===== src/rtl/store_buffer_pkg.sv =====
// Shared types and constants for the store buffer and the pipeline that hosts it.
package store_buffer_pkg;

  localparam int unsigned SB_DEPTH = 4;
  localparam int unsigned SB_AW    = 32;

  // Entry address is held at SB_AW bits; instantiations keep AW <= SB_AW.
  typedef struct packed {
    logic             valid;
    logic [SB_AW-1:0] addr;
    logic [31:0]      data;
  } sb_entry_t;

endpackage


===== src/rtl/sb_fwd_match.sv =====
// Youngest-match search over the buffered stores for load forwarding.
module sb_fwd_match
  import store_buffer_pkg::*;
#(
  parameter int unsigned DEPTH = SB_DEPTH,
  parameter int unsigned AW    = SB_AW
) (
  input  sb_entry_t [DEPTH-1:0]    entries,
  input  logic [$clog2(DEPTH)-1:0] head,
  input  logic [$clog2(DEPTH):0]   count,
  input  logic [AW-1:0]            ld_addr,
  output logic                     hit,
  output logic [31:0]              data
);

  localparam int unsigned PW = $clog2(DEPTH);
  localparam logic [SB_AW-1:0] WORD_MASK = ~SB_AW'(3);

  // Walk oldest to youngest so the last match (closest to tail) wins.
  always_comb begin
    hit  = 1'b0;
    data = '0;
    for (int unsigned i = 0; i < DEPTH; i++) begin
      if (((PW+1)'(i) < count) && entries[head + PW'(i)].valid &&
          (((entries[head + PW'(i)].addr ^ SB_AW'(ld_addr)) & WORD_MASK) == '0)) begin
        hit  = 1'b1;
        data = entries[head + PW'(i)].data;
      end
    end
  end

endmodule


===== src/rtl/store_buffer.sv =====
// Circular FIFO of pending word stores with in-order drain and load forwarding.
module store_buffer
  import store_buffer_pkg::*;
#(
  parameter int unsigned DEPTH = SB_DEPTH,
  parameter int unsigned AW    = SB_AW
) (
  input  logic                   clk,
  input  logic                   rst,
  input  logic                   st_valid,
  output logic                   st_ready,
  input  logic [AW-1:0]          st_addr,
  input  logic [31:0]            st_data,
  input  logic [AW-1:0]          ld_addr,
  output logic                   ld_hit,
  output logic [31:0]            ld_data,
  output logic                   mem_we,
  output logic [AW-1:0]          mem_addr,
  output logic [31:0]            mem_wdata,
  input  logic                   mem_ready,
  output logic [$clog2(DEPTH):0] count
);

  localparam int unsigned PW = $clog2(DEPTH);

  sb_entry_t [DEPTH-1:0] entries;
  logic [PW-1:0]         head;
  logic [PW-1:0]         tail;
  logic                  push;
  logic                  pop;

  assign st_ready  = (count != (PW+1)'(DEPTH));
  assign mem_we    = (count != '0);
  assign mem_addr  = AW'(entries[head].addr);
  assign mem_wdata = entries[head].data;
  assign push      = st_valid && st_ready;
  assign pop       = mem_we && mem_ready;

  always_ff @(posedge clk) begin
    if (rst) begin
      head  <= '0;
      tail  <= '0;
      count <= '0;
      for (int unsigned i = 0; i < DEPTH; i++) begin
        entries[i].valid <= 1'b0;
      end
    end else begin
      // head == tail with both active is impossible: push needs !full, pop needs !empty.
      if (push) begin
        entries[tail] <= '{valid: 1'b1, addr: SB_AW'(st_addr), data: st_data};
        tail          <= tail + 1'b1;
      end
      if (pop) begin
        entries[head].valid <= 1'b0;
        head                <= head + 1'b1;
      end
      case ({push, pop})
        2'b10:   count <= count + 1'b1;
        2'b01:   count <= count - 1'b1;
        default: count <= count;
      endcase
    end
  end

  sb_fwd_match #(
    .DEPTH(DEPTH),
    .AW   (AW)
  ) u_fwd (
    .entries(entries),
    .head   (head),
    .count  (count),
    .ld_addr(ld_addr),
    .hit    (ld_hit),
    .data   (ld_data)
  );

endmodule


===== config.mk =====
export PLATFORM = ihp-sg13g2
export DESIGN_NAME = store_buffer
export DESIGN_NICKNAME = d
export VERILOG_FILES = /design/src/rtl/store_buffer_pkg.sv /design/src/rtl/sb_fwd_match.sv /design/src/rtl/store_buffer.sv
export SDC_FILE = /design/constraint.sdc
export NUM_CORES = 1
export LEC_CHECK = 0
export BUFFER_PORTS_ARGS = -buffer_cell sg13g2_buf_2
export CORE_UTILIZATION = 30
export DETAILED_ROUTE_END_ITERATION = 7
export HOLD_SLACK_MARGIN = 0.08
export SYNTH_ARGS = -nofsm -noshare
export SYNTH_HDL_FRONTEND = slang
export SYNTH_HIERARCHICAL = 1
export SYNTH_SLANG_ARGS = --single-unit

===== constraint.sdc =====
create_clock -name clk -period 3.9 [get_ports clk]
set_clock_uncertainty 0.15 [all_clocks]
set_input_delay 0.39 -clock clk [delete_from_list [all_inputs] [get_ports clk]]
set_output_delay 0.39 -clock clk [all_outputs]
set_load 0.03 [all_outputs]

==> results of run 1 <==
[cell usage after synthesis]
cell	number	area share [%]
a21oi_2	3	0.12
buf_4	24	0.93
nor2_1	65	1.3
xor2_1	24	0.93
buf_8	54	3.4
or2_1	5	0.12
buf_16	23	2.8
dfrbpq_1	267	35
nor4_1	8	0.23
mux2_1	384	19
or3_1	3	0.10
nand2_1	18	0.35
tiehi	1	0.019
a21oi_1	173	4.2
xnor2_1	94	3.6
and3_1	2	0.068
a22oi_1	42	1.2
and3_2	1	0.034
nand3_1	12	0.29
nand2_2	2	0.058
nor2b_1	133	3.2
mux4_1	150	15
o21ai_1	18	0.43
buf_1	69	1.3
nand3b_1	3	0.10
inv_1	21	0.30
nor3_1	15	0.36
mux2_2	6	0.32
nand2b_2	1	0.039
and2_1	6	0.14
buf_2	20	0.48
nor2_2	4	0.12
or3_2	1	0.039
nand2b_1	40	0.97
inv_2	2	0.039
nor4_2	5	0.29
nand4_1	23	0.67
and4_1	4	0.15
a21o_1	1	0.034
a221oi_1	69	2.7
[metal layers]
layer	GRT usage, %	part of all wire, %	vias to the layer above
Metal5	0	0	-
Metal4	0.0330	1.9	0
Metal3	12.8	49	238
Metal2	16.1	49	7017
Metal1	-	-	7979
[sequential cells by signal, summed over array words and instances (netlist names)]
| register | count |
|---|---|
| entries | 260 |
| head | 2 |
| tail | 2 |
| count | 3 |
[worst paths after layout]
check / cells past startpoint / start / end / slack (ns)
setup / recovery: 16 / head[1] / ld_data[22] / 0.32
hold / removal: 1 / entries[32] / entries[32] / 0.17
setup reg to reg: 7 / count[2] / entries[79] / 1.80
hold reg to reg: 1 / entries[32] / entries[32] / 0.17
[metrics by stage]
stage | std cells | utilization [%] | area [um^2]
finish | 2374 | 34.1 | 42300
global route | 2374 | 34.1 | 42300
CTS | 2371 | 34.0 | 42300
detailed placement | 2321 | 32.2 | 40000
global placement | 2321 | 32.2 | 40000
floorplan | 2062 | - | 39500
[logic make-up (layout without fill, tap and decap cells)]
kind of cell / after synthesis / after routing / share of synthesized area [%]
mux: 540 / 540 / 34.1
simple gates: 351 / 351 / 8.60
compound gates: 306 / 306 / 8.64
flops: 267 / 267 / 34.8
buf+inv: 213 / 525 / 9.26
xor+xnor: 118 / 118 / 4.56
other cells: 1 / 267 / 0.0193
[final cells by class]
class / instances / area (um^2)
Clock buffer: 50 / 2270
Fill cell: 7817 / 81900
Inverter: 23 / 129
Multi-Input combinational cell: 1315 / 21000
Sequential cell: 267 / 13100
Tie cell: 267 / 1940
Timing Repair Buffer: 452 / 3910
[where the power goes]
group	switching [mW]	internal [mW]
sequential	0.587	4.68
combinational	1.20	1.40
clock	0.937	1.86
total	2.72	7.94
[worst register-to-register path: stages (launching register included)]
cell and delay [ns]:
dfrbpq_1 0.25, buf_1 0.21, a21oi_2 0.14, nand3_1 0.14
buf_1 0.29, buf_1 0.34, buf_1 0.25, mux2_1 0.20
[repair_timing]
item                                    4_1_cts  5_1_grt
hold buffers                                  0        1
setup buffers                                 0        2
endpoints found under the setup margin        0       29
gates resized for setup                       0       10
hold endpoints to repair                      0        1
==> results.sh, run 1 <==
export IMPL_grt_max_degree=9
export IMPL_syn_inst=1796
export IMPL_cp_common_cell="buf_2"
export IMPL_hold_viol=0
export IMPL_grt_use_total_pct=7.18
export IMPL_drt_pass1_iterations=5
export IMPL_leakagePower_nw=5390
export IMPL_routedWlPerCell_um=36.0
export IMPL_cts_clk_slew_worst_paths_ns=0.03
export IMPL_required_ns=3.36
export IMPL_endpoint_kind="output pin"
export IMPL_fin_crit_sh_pct=91.8
export IMPL_outcome="completed"
export IMPL_pin_count=202
export IMPL_most_common_layout_cells="mux2_1, tiehi, dfrbpq_1"
export IMPL_dieArea_mm2=0.151
export IMPL_diodes=0
export IMPL_pre_cts_ws_ns=0.522
export IMPL_die_h_um=389
export IMPL_crit_path_top_delay_cell="a221oi_1"
export IMPL_avgSynthCellArea_um2=20.9
export IMPL_ys_seq_elements=267
export IMPL_gp_congestion=0.542
export IMPL_viasPerCell=6.42
export IMPL_antenna_left=0
export IMPL_startpoint_type="flip-flop"
export IMPL_fp_dieW_um=389
export IMPL_hold_path_class="reg -> reg"
export IMPL_power_density_mw_per_mm2=252
export IMPL_crit_path_max_fanout=7
export IMPL_rsz0062_at_grt="no"
export IMPL_drive_gt1_share_pct=13.9
export IMPL_fin_hold_ws_ns=0.166
export IMPL_critPathBufInv=8
export IMPL_timing_critical_path_cells="buf_8 > buf_1 > buf_2 > buf_2 > mux4_1 > xnor2_1 > nand4_1 > nor2_1 > nand4_1 > buf_2 > buf_2 > buf_1 > nand2b_1 > mux2_1 > a221oi_1 > buf_2"
export IMPL_drt_total_wl_um=85400
export IMPL_grt_ovfl_total=0
export IMPL_slew_viol_final=0
export IMPL_area_growth_pct=12.7
export IMPL_clock_latency_ns=0.28
export IMPL_cap_viol_max_count=0
export IMPL_synth_distinct_cells=40
export IMPL_timing_final_ws_setup_ns=0.318
export IMPL_via_count=15200
export IMPL_htree_levels=3
export IMPL_metal2_length_um=42200
export IMPL_core_area_mm2=0.124
export IMPL_power_mw=10.7
export IMPL_setup_viol=0
export IMPL_slew_headroom_pct=85.9
export IMPL_yosys_warnings=4
export IMPL_start_util_pct=30.2
export IMPL_worstSetupPathType="reg -> out"
export IMPL_metal4WireLength_um=1600
export IMPL_min_period_ns=3.58
export IMPL_root_buffer="buf_16"
export IMPL_cts_tree="built"
export IMPL_grt_pass1_vias=15900
export IMPL_ys_seq_area_share_pct=34.8
export IMPL_cts_inserted_buffers=43
export IMPL_fin_nets=2469
export IMPL_cts_sinks=267
export IMPL_layout_commonest_cell="mux2_1"
export IMPL_critical_path_max_stage_delay_ns=0.30
export IMPL_portBuffers=199
export IMPL_drc=0
export IMPL_max_freq_ghz=0.279
export IMPL_grt_first_pass_wirelength_um=125000
export IMPL_cp_arrival_ns=3.04
export IMPL_antenna_found_initial=0
export IMPL_cp_top_family="buffers and inverters"
export IMPL_worstMarginPinSlew_ns=0.354
export IMPL_n_tap_cell=0
export IMPL_peakVddDrop_uv=6960
export IMPL_synth_cell_area_mm2=0.0376
export IMPL_dpl_hpwl_um=68600
export IMPL_row_count=93
export IMPL_first_iter_violations=839
export IMPL_setup_tns_ns=0
export IMPL_clock_path_buffers=3
export IMPL_wl_metal3_um=41600
export IMPL_drv_fanout=0
Power figures use the tool's default switching activity.
==> inputs of run 2 (changes only) <==
--- a/config.mk
+++ b/config.mk
@@ -5,11 +5,10 @@
 export SDC_FILE = /design/constraint.sdc
 export NUM_CORES = 1
 export LEC_CHECK = 0
-export BUFFER_PORTS_ARGS = -buffer_cell sg13g2_buf_2
 export CORE_UTILIZATION = 30
 export DETAILED_ROUTE_END_ITERATION = 7
+export DONT_BUFFER_PORTS = 1
 export HOLD_SLACK_MARGIN = 0.08
 export SYNTH_ARGS = -nofsm -noshare
 export SYNTH_HDL_FRONTEND = slang
-export SYNTH_HIERARCHICAL = 1
 export SYNTH_SLANG_ARGS = --single-unit
==> run 2 against run 1 <==
Non-clock buffer count shrank 119; via count grew 3.1%; sequential power shrank 5.3%; clock power is essentially flat; synthesized cell count grew 6.1%; critical endpoint is now ld_data[15]; largest cell class unchanged.
==> results.sh, run 2 <==
export IMPL_ys_seq_area_share_pct=36.7
export IMPL_synth_distinct_cells=36
export IMPL_cap_viol_max_count=0
export IMPL_rsz0062_at_grt="no"
export IMPL_critPathLaunch="head[1]"
export IMPL_max_freq_ghz=0.279
export IMPL_stdcell_count=2369
export IMPL_grt_use_total_pct=7.85
export IMPL_leakagePower_nw=5020
export IMPL_clockPowerShare_pct=23.1
export IMPL_core_area_mm2=0.117
export IMPL_viasPerCell=6.63
export IMPL_cp_arrival_ns=3.04
export IMPL_grt_max_degree=11
export IMPL_regMostFlops="entries"
export IMPL_layout_commonest_cell="mux2_1"
export IMPL_crit_path_max_fanout=8
export IMPL_clock_latency_ns=0.27
export IMPL_row_count=90
export IMPL_grt_first_pass_wirelength_um=128000
export IMPL_most_common_layout_cells="mux2_1, tiehi, dfrbpq_1"
export IMPL_largest_reg_flops=260
export IMPL_dieArea_mm2=0.144
export IMPL_min_period_ns=3.58
export IMPL_area_growth_pct=15.5
export IMPL_fin_crit_sh_pct=91.8
export IMPL_slew_headroom_pct=71.6
export IMPL_drt_total_wl_um=89100
export IMPL_swShare_pct=29.9
export IMPL_r2r_start="count[0]"
export IMPL_cts_tree="built"
export IMPL_portBuffers=0
export IMPL_dpl_cell_count=2242
export IMPL_routedWlPerCell_um=37.6
export IMPL_hold_viol=0
export IMPL_outcome="completed"
export IMPL_post_route_util_pct=35.2
export IMPL_root_buffer="buf_16"
export IMPL_avgSynthCellArea_um2=18.7
export IMPL_via_count=15700
export IMPL_synth_cell_area_mm2=0.0357
export IMPL_fin_hold_ws_ns=0.113
export IMPL_post_synth_top_count_cell="mux2_1"
export IMPL_slew_viol_final=0
export IMPL_cellInternalPower_mw=8.48
export IMPL_synth_top_cell_area_share_pct=36.7
export IMPL_n_tap_cell=0
export IMPL_hold_path_class="in -> reg"
export IMPL_hold_start="st_addr[11]"
export IMPL_synth_area_leaders="dfrbpq_1, mux2_1, xnor2_1"
export IMPL_dpl_hpwl_um=71300
export IMPL_diodes=0
export IMPL_start_util_pct=30.5
export IMPL_endpoint_kind="output pin"
export IMPL_antenna_found_initial=0
export IMPL_cts_clk_slew_worst_paths_ns=0.02
export IMPL_seqPwrFrac_pct=41.2
export IMPL_die_h_um=380
export IMPL_setup_viol=0
export IMPL_yosys_warnings=1
export IMPL_reg_largest_list="entries: 260 flops, count: 3 flops"
export IMPL_worstSetupPathType="reg -> out"
export IMPL_antenna_left=0
export IMPL_p_sw_mw=3.62
export IMPL_drc=0
export IMPL_grt_ovfl_total=0
export IMPL_cts_sinks=267
export IMPL_drt_pass1_iterations=5
export IMPL_first_iter_violations=1042
export IMPL_setup_tns_ns=0
export IMPL_combinationalPowerShare_pct=35.7
export IMPL_drive_gt1_share_pct=8.61
export IMPL_power_density_mw_per_mm2=294
export IMPL_worstMarginPinSlew_ns=0.713
export IMPL_startpoint_type="flip-flop"
export IMPL_pin_count=202
export IMPL_synth_top_cells_by_count="mux2_1, dfrbpq_1, o21ai_1, a21oi_1, nand2_1"
export IMPL_grt_pass1_vias=15800
export IMPL_drv_fanout=0
export IMPL_ys_seq_elements=267
export IMPL_cts_inserted_buffers=43
export IMPL_synth_area_leader_cell="dfrbpq_1"
export IMPL_gp_congestion=0.539
export IMPL_fp_dieW_um=380
export IMPL_syn_inst=1905
export IMPL_clock_path_buffers=3
export IMPL_fin_nets=2464
export IMPL_htree_levels=3
export IMPL_required_ns=3.36
export IMPL_ys_flop_type="dfrbpq_1"
export IMPL_peakVddDrop_uv=11000
## run 2: changes by cell type in the layout (fill, tap and decap cells not counted), moves of 30 or more
| cell | delta |
|---|---|
| a21oi_1 | -68 |
| a221oi_1 | -51 |
| buf_2 | -205 |
| dlygate4sd3_1 | +72 |
| inv_1 | +35 |
| mux2_1 | +223 |
| mux4_1 | -133 |
| nand2_1 | +77 |
| nand2b_1 | -34 |
| nor2b_1 | -97 |
| nor4_2 | +30 |
| o21ai_1 | +102 |
## run 2: worst paths after layout
check | to | slack (ns) | cells past startpoint
max | ld_data[15] | 0.32 | 13
min | entries[238] | 0.11 | 1
max reg2reg | entries[82] | 1.17 | 8
min reg2reg | entries[32] | 0.17 | 1
## run 2: cell type report
| type | instances | area, um^2 |
|---|---|---|
| multi-input cells | 1395 | 19800 |
| flip-flops and latches | 267 | 13100 |
| fillers | 7283 | 75900 |
| clock buffers | 50 | 2270 |
| inverters | 57 | 312 |
| tie cells | 267 | 1940 |
| repair buffers | 333 | 3800 |
## run 2: kinds of logic after synthesis
| group | count (synthesis) | share of synthesized area (%) |
|---|---|---|
| AOI/OAI and AO/OA | 314 | 8.64 |
| xor gates and xnor gates | 86 | 3.50 |
| buffers and inverters | 242 | 7.94 |
| DFF | 267 | 36.7 |
| muxes | 629 | 33.0 |
| other | 1 | 0.0204 |
| and+or+nand+nor | 366 | 10.2 |
## run 2: timing repair
action                                 4_1_cts  5_1_grt
endpoints found under the hold margin      253        2
setup endpoints to repair                    3       29
setup buffers                                0        3
hold buffers                                71        2
gates resized for setup                      2       12
pin swaps                                    1        5
## run 2: metrics by stage
step           total power [mW]  worst slack [ns]  cell area, um^2
5_1_grt                    12.6            0.0628            41200
4_1_cts                    12.1            0.0643            41100
6_report                   12.1             0.319            41200
3_3_place_gp               9.10             0.336            37600
3_5_place_dp               9.20             0.316            37600
2_1_floorplan              8.40              1.42            37600
## run 2: layer usage
layer	part of all wire [%]	track usage, %	wire [um]
Metal2	49	18.4	43900
Metal3	46	13.3	41200
Metal4	4.5	0.154	4020
Metal5	0.10	0	89
## run 2: worst max-delay path: stages, from the launching register on
cell      delay, ns
dfrbpq_2       0.24
inv_1          0.22
buf_1          0.27
buf_1          0.24
mux2_2         0.23
a221oi_1       0.21
nand4_1        0.13
or4_2          0.37
buf_2          0.20
nor4_2         0.17
mux2_1         0.14
nand2_2        0.05
a22oi_1        0.16
buf_8          0.13
## run 2: power groups by stage
| stage | logic, mW | registers (mW) | clock network, mW |
|---|---|---|---|
| finish | 4.32 | 4.99 | 2.79 |
| CTS | 4.27 | 4.99 | 2.82 |
| global route | 4.62 | 5.06 | 2.92 |
| global placement | 4.13 | 4.97 | 0 |
| detailed placement | 4.18 | 5.02 | 0 |
| floorplan | 3.56 | 4.84 | 0 |
==> inputs of run 3 (changes only) <==
--- a/config.mk
+++ b/config.mk
@@ -11,4 +11,5 @@
 export HOLD_SLACK_MARGIN = 0.08
 export SYNTH_ARGS = -nofsm -noshare
 export SYNTH_HDL_FRONTEND = slang
+export SYNTH_HIERARCHICAL = 1
 export SYNTH_SLANG_ARGS = --single-unit
==> run 3 against run 2 <==
Non-clock buffer count grew 23; critical path depth grew 3; flip-flop and latch count is the same; utilization shrank 1.3 points; hold slack lost 0.0053 ns; combinational power shrank 42%; register-to-register slack gained 0.24 ns; clock power is essentially flat.
==> results.sh, run 3 (same netlist as run 1, synthesis figures left out) <==
export IMPL_outcome="completed"
export IMPL_die_h_um=389
export IMPL_grt_max_degree=11
export IMPL_antenna_left=0
export IMPL_fp_dieW_um=389
export IMPL_hold_path_class="in -> reg"
export IMPL_critPathBufInv=8
export IMPL_largest_reg_flops=260
export IMPL_power_density_mw_per_mm2=251
export IMPL_cp_common_cell="buf_1"
export IMPL_portBuffers=0
export IMPL_n_tap_cell=0
export IMPL_first_iter_violations=1042
export IMPL_startpoint_type="flip-flop"
export IMPL_critical_path_max_stage_delay_ns=0.32
export IMPL_reg_largest_list="entries: 260 flops, count: 3 flops"
export IMPL_rrSetupSlack_ns=1.41
export IMPL_routedWlPerCell_um=39.3
export IMPL_cellInternalPower_mw=7.86
export IMPL_drt_pass1_iterations=5
export IMPL_diodes=0
export IMPL_most_common_layout_cells="mux2_1, tiehi, dfrbpq_1"
export IMPL_crit_path_top_delay_cell="nand4_1"
export IMPL_gp_congestion=0.543
export IMPL_crit_path_max_fanout=7
export IMPL_dpl_cell_count=2145
export IMPL_r2r_end="entries[113]"
export IMPL_layout_commonest_cell="mux2_1"
export IMPL_cts_inserted_buffers=43
export IMPL_grt_ovfl_total=0
export IMPL_critical_path_depth=16
export IMPL_area_growth_pct=11.9
export IMPL_fin_crit_sh_pct=96.1
export IMPL_power_mw=10.6
export IMPL_min_period_ns=3.75
export IMPL_fin_hold_ws_ns=0.108
export IMPL_endpoint_kind="output pin"
export IMPL_grt_use_total_pct=7.46
export IMPL_drc=0
export IMPL_worstSetupPathType="reg -> out"
export IMPL_antenna_found_initial=0
export IMPL_r2r_start="count[2]"
export IMPL_p_sw_mw=2.70
export IMPL_drt_total_wl_um=89500
export IMPL_setup_viol=0
export IMPL_htree_levels=3
export IMPL_grt_first_pass_wirelength_um=130000
export IMPL_combinationalPowerShare_pct=23.8
export IMPL_timing_critical_path_cells="buf_2 > buf_1 > buf_2 > mux4_1 > xnor2_1 > nand4_1 > nor2_1 > nand4_1 > buf_4 > buf_1 > buf_1 > buf_1 > nand2b_1 > mux2_1 > a221oi_1 > buf_2"
export IMPL_stdcell_count=2278
export IMPL_cap_viol_max_count=0
export IMPL_final_area_mm2=0.0420
export IMPL_cp_top_family="buffers and inverters"
export IMPL_cts_tree="built"
export IMPL_slew_viol_final=0
export IMPL_swShare_pct=25.6
export IMPL_max_freq_ghz=0.267
export IMPL_viasPerCell=6.88
export IMPL_drv_fanout=0
export IMPL_dieArea_mm2=0.151
export IMPL_seqPwrFrac_pct=49.8
export IMPL_hold_viol=0
export IMPL_root_buffer="buf_16"
export IMPL_clock_latency_ns=0.28
export IMPL_cts_clk_slew_worst_paths_ns=0.03
export IMPL_dpl_hpwl_um=70600
export IMPL_regMostFlops="entries"
export IMPL_rr_worst_depth=7
export IMPL_hold_start="st_addr[6]"
export IMPL_dpl_cell_area_mm2=0.0384
export IMPL_required_ns=3.36
export IMPL_cp_arrival_ns=3.21
export IMPL_setup_tns_ns=0
export IMPL_worstHoldPathCells=1
export IMPL_clockPowerShare_pct=26.4
export IMPL_hold_end="entries[233]"
export IMPL_clock_path_buffers=3
export IMPL_core_area_mm2=0.124
export IMPL_pin_count=202
export IMPL_leakagePower_nw=5410
export IMPL_worstMarginPinSlew_ns=0.702
export IMPL_row_count=93
export IMPL_n_fill_cell=7796
export IMPL_cts_sinks=267
export IMPL_start_util_pct=30.2
export IMPL_peakVddDrop_uv=4670
export IMPL_fin_nets=2373
export IMPL_slew_headroom_pct=72.0
export IMPL_grt_pass1_vias=15600
export IMPL_drive_gt1_share_pct=7.11
export IMPL_via_count=15700
## run 3: worst max-delay path by stage
stage                  endpoint     from
floorplan           ld_data[11]  head[1]
global placement     ld_data[1]  head[1]
detailed placement   ld_data[1]  head[1]
CTS                  ld_data[1]  head[0]
global route        ld_data[11]  head[0]
finish              ld_data[11]  head[0]
## run 3: metrics by stage
step / util [%] / worst slack [ns]
3_3_place_gp: 30.9 / 0.223
2_1_floorplan: - / 1.28
6_report: 33.8 / 0.150
3_5_place_dp: 30.9 / 0.206
5_1_grt: 33.8 / -0.00931
4_1_cts: 33.7 / 0.0412
## run 3: worst reg2reg max path, stage by stage, from the launching register on
cell	delay, ns
dfrbpq_1	0.33
buf_1	0.21
a21oi_2	0.14
nand3_1	0.60
buf_1	0.33
buf_2	0.19
buf_1	0.23
mux2_1	0.19
## run 3: final cells by class
cell class | instances | area, um^2 | share of cell area [%]
timing repair buffer | 356 | 3610 | 8.59
multi-input combinational | 1315 | 21000 | 50.0
inverter | 23 | 129 | 0.307
clock buffer | 50 | 2270 | 5.40
sequential | 267 | 13100 | 31.1
tie | 267 | 1940 | 4.61
## run 3: routing by layer
layer | global-route usage (%) | wire length, um | part of all wire, % | up-vias
Metal4 | 0.198 | 3580 | 4.0 | 8
Metal1 | - | - | - | 7783
Metal5 | 0 | 69 | 0.077 | -
Metal2 | 17.6 | 44600 | 50 | 7362
Metal3 | 12.5 | 41300 | 46 | 514
## run 3: what timing repair did
action                                 CTS  global route
setup buffers                            0            10
resized for setup                        3            28
endpoints found under the hold margin  253             0
pin swaps                                1            12
hold buffers                            72             0
setup endpoints to repair               22            31
## run 3: power by group through the flow
| stage | Combinational, mW | Clock [mW] | Sequential [mW] |
|---|---|---|---|
| 2_1_floorplan | 2.04 | 0 | 5.05 |
| 3_3_place_gp | 2.38 | 0 | 5.22 |
| 3_5_place_dp | 2.42 | 0 | 5.29 |
| 4_1_cts | 2.51 | 2.82 | 5.26 |
| 5_1_grt | 2.68 | 2.93 | 5.36 |
| 6_report | 2.51 | 2.79 | 5.26 |
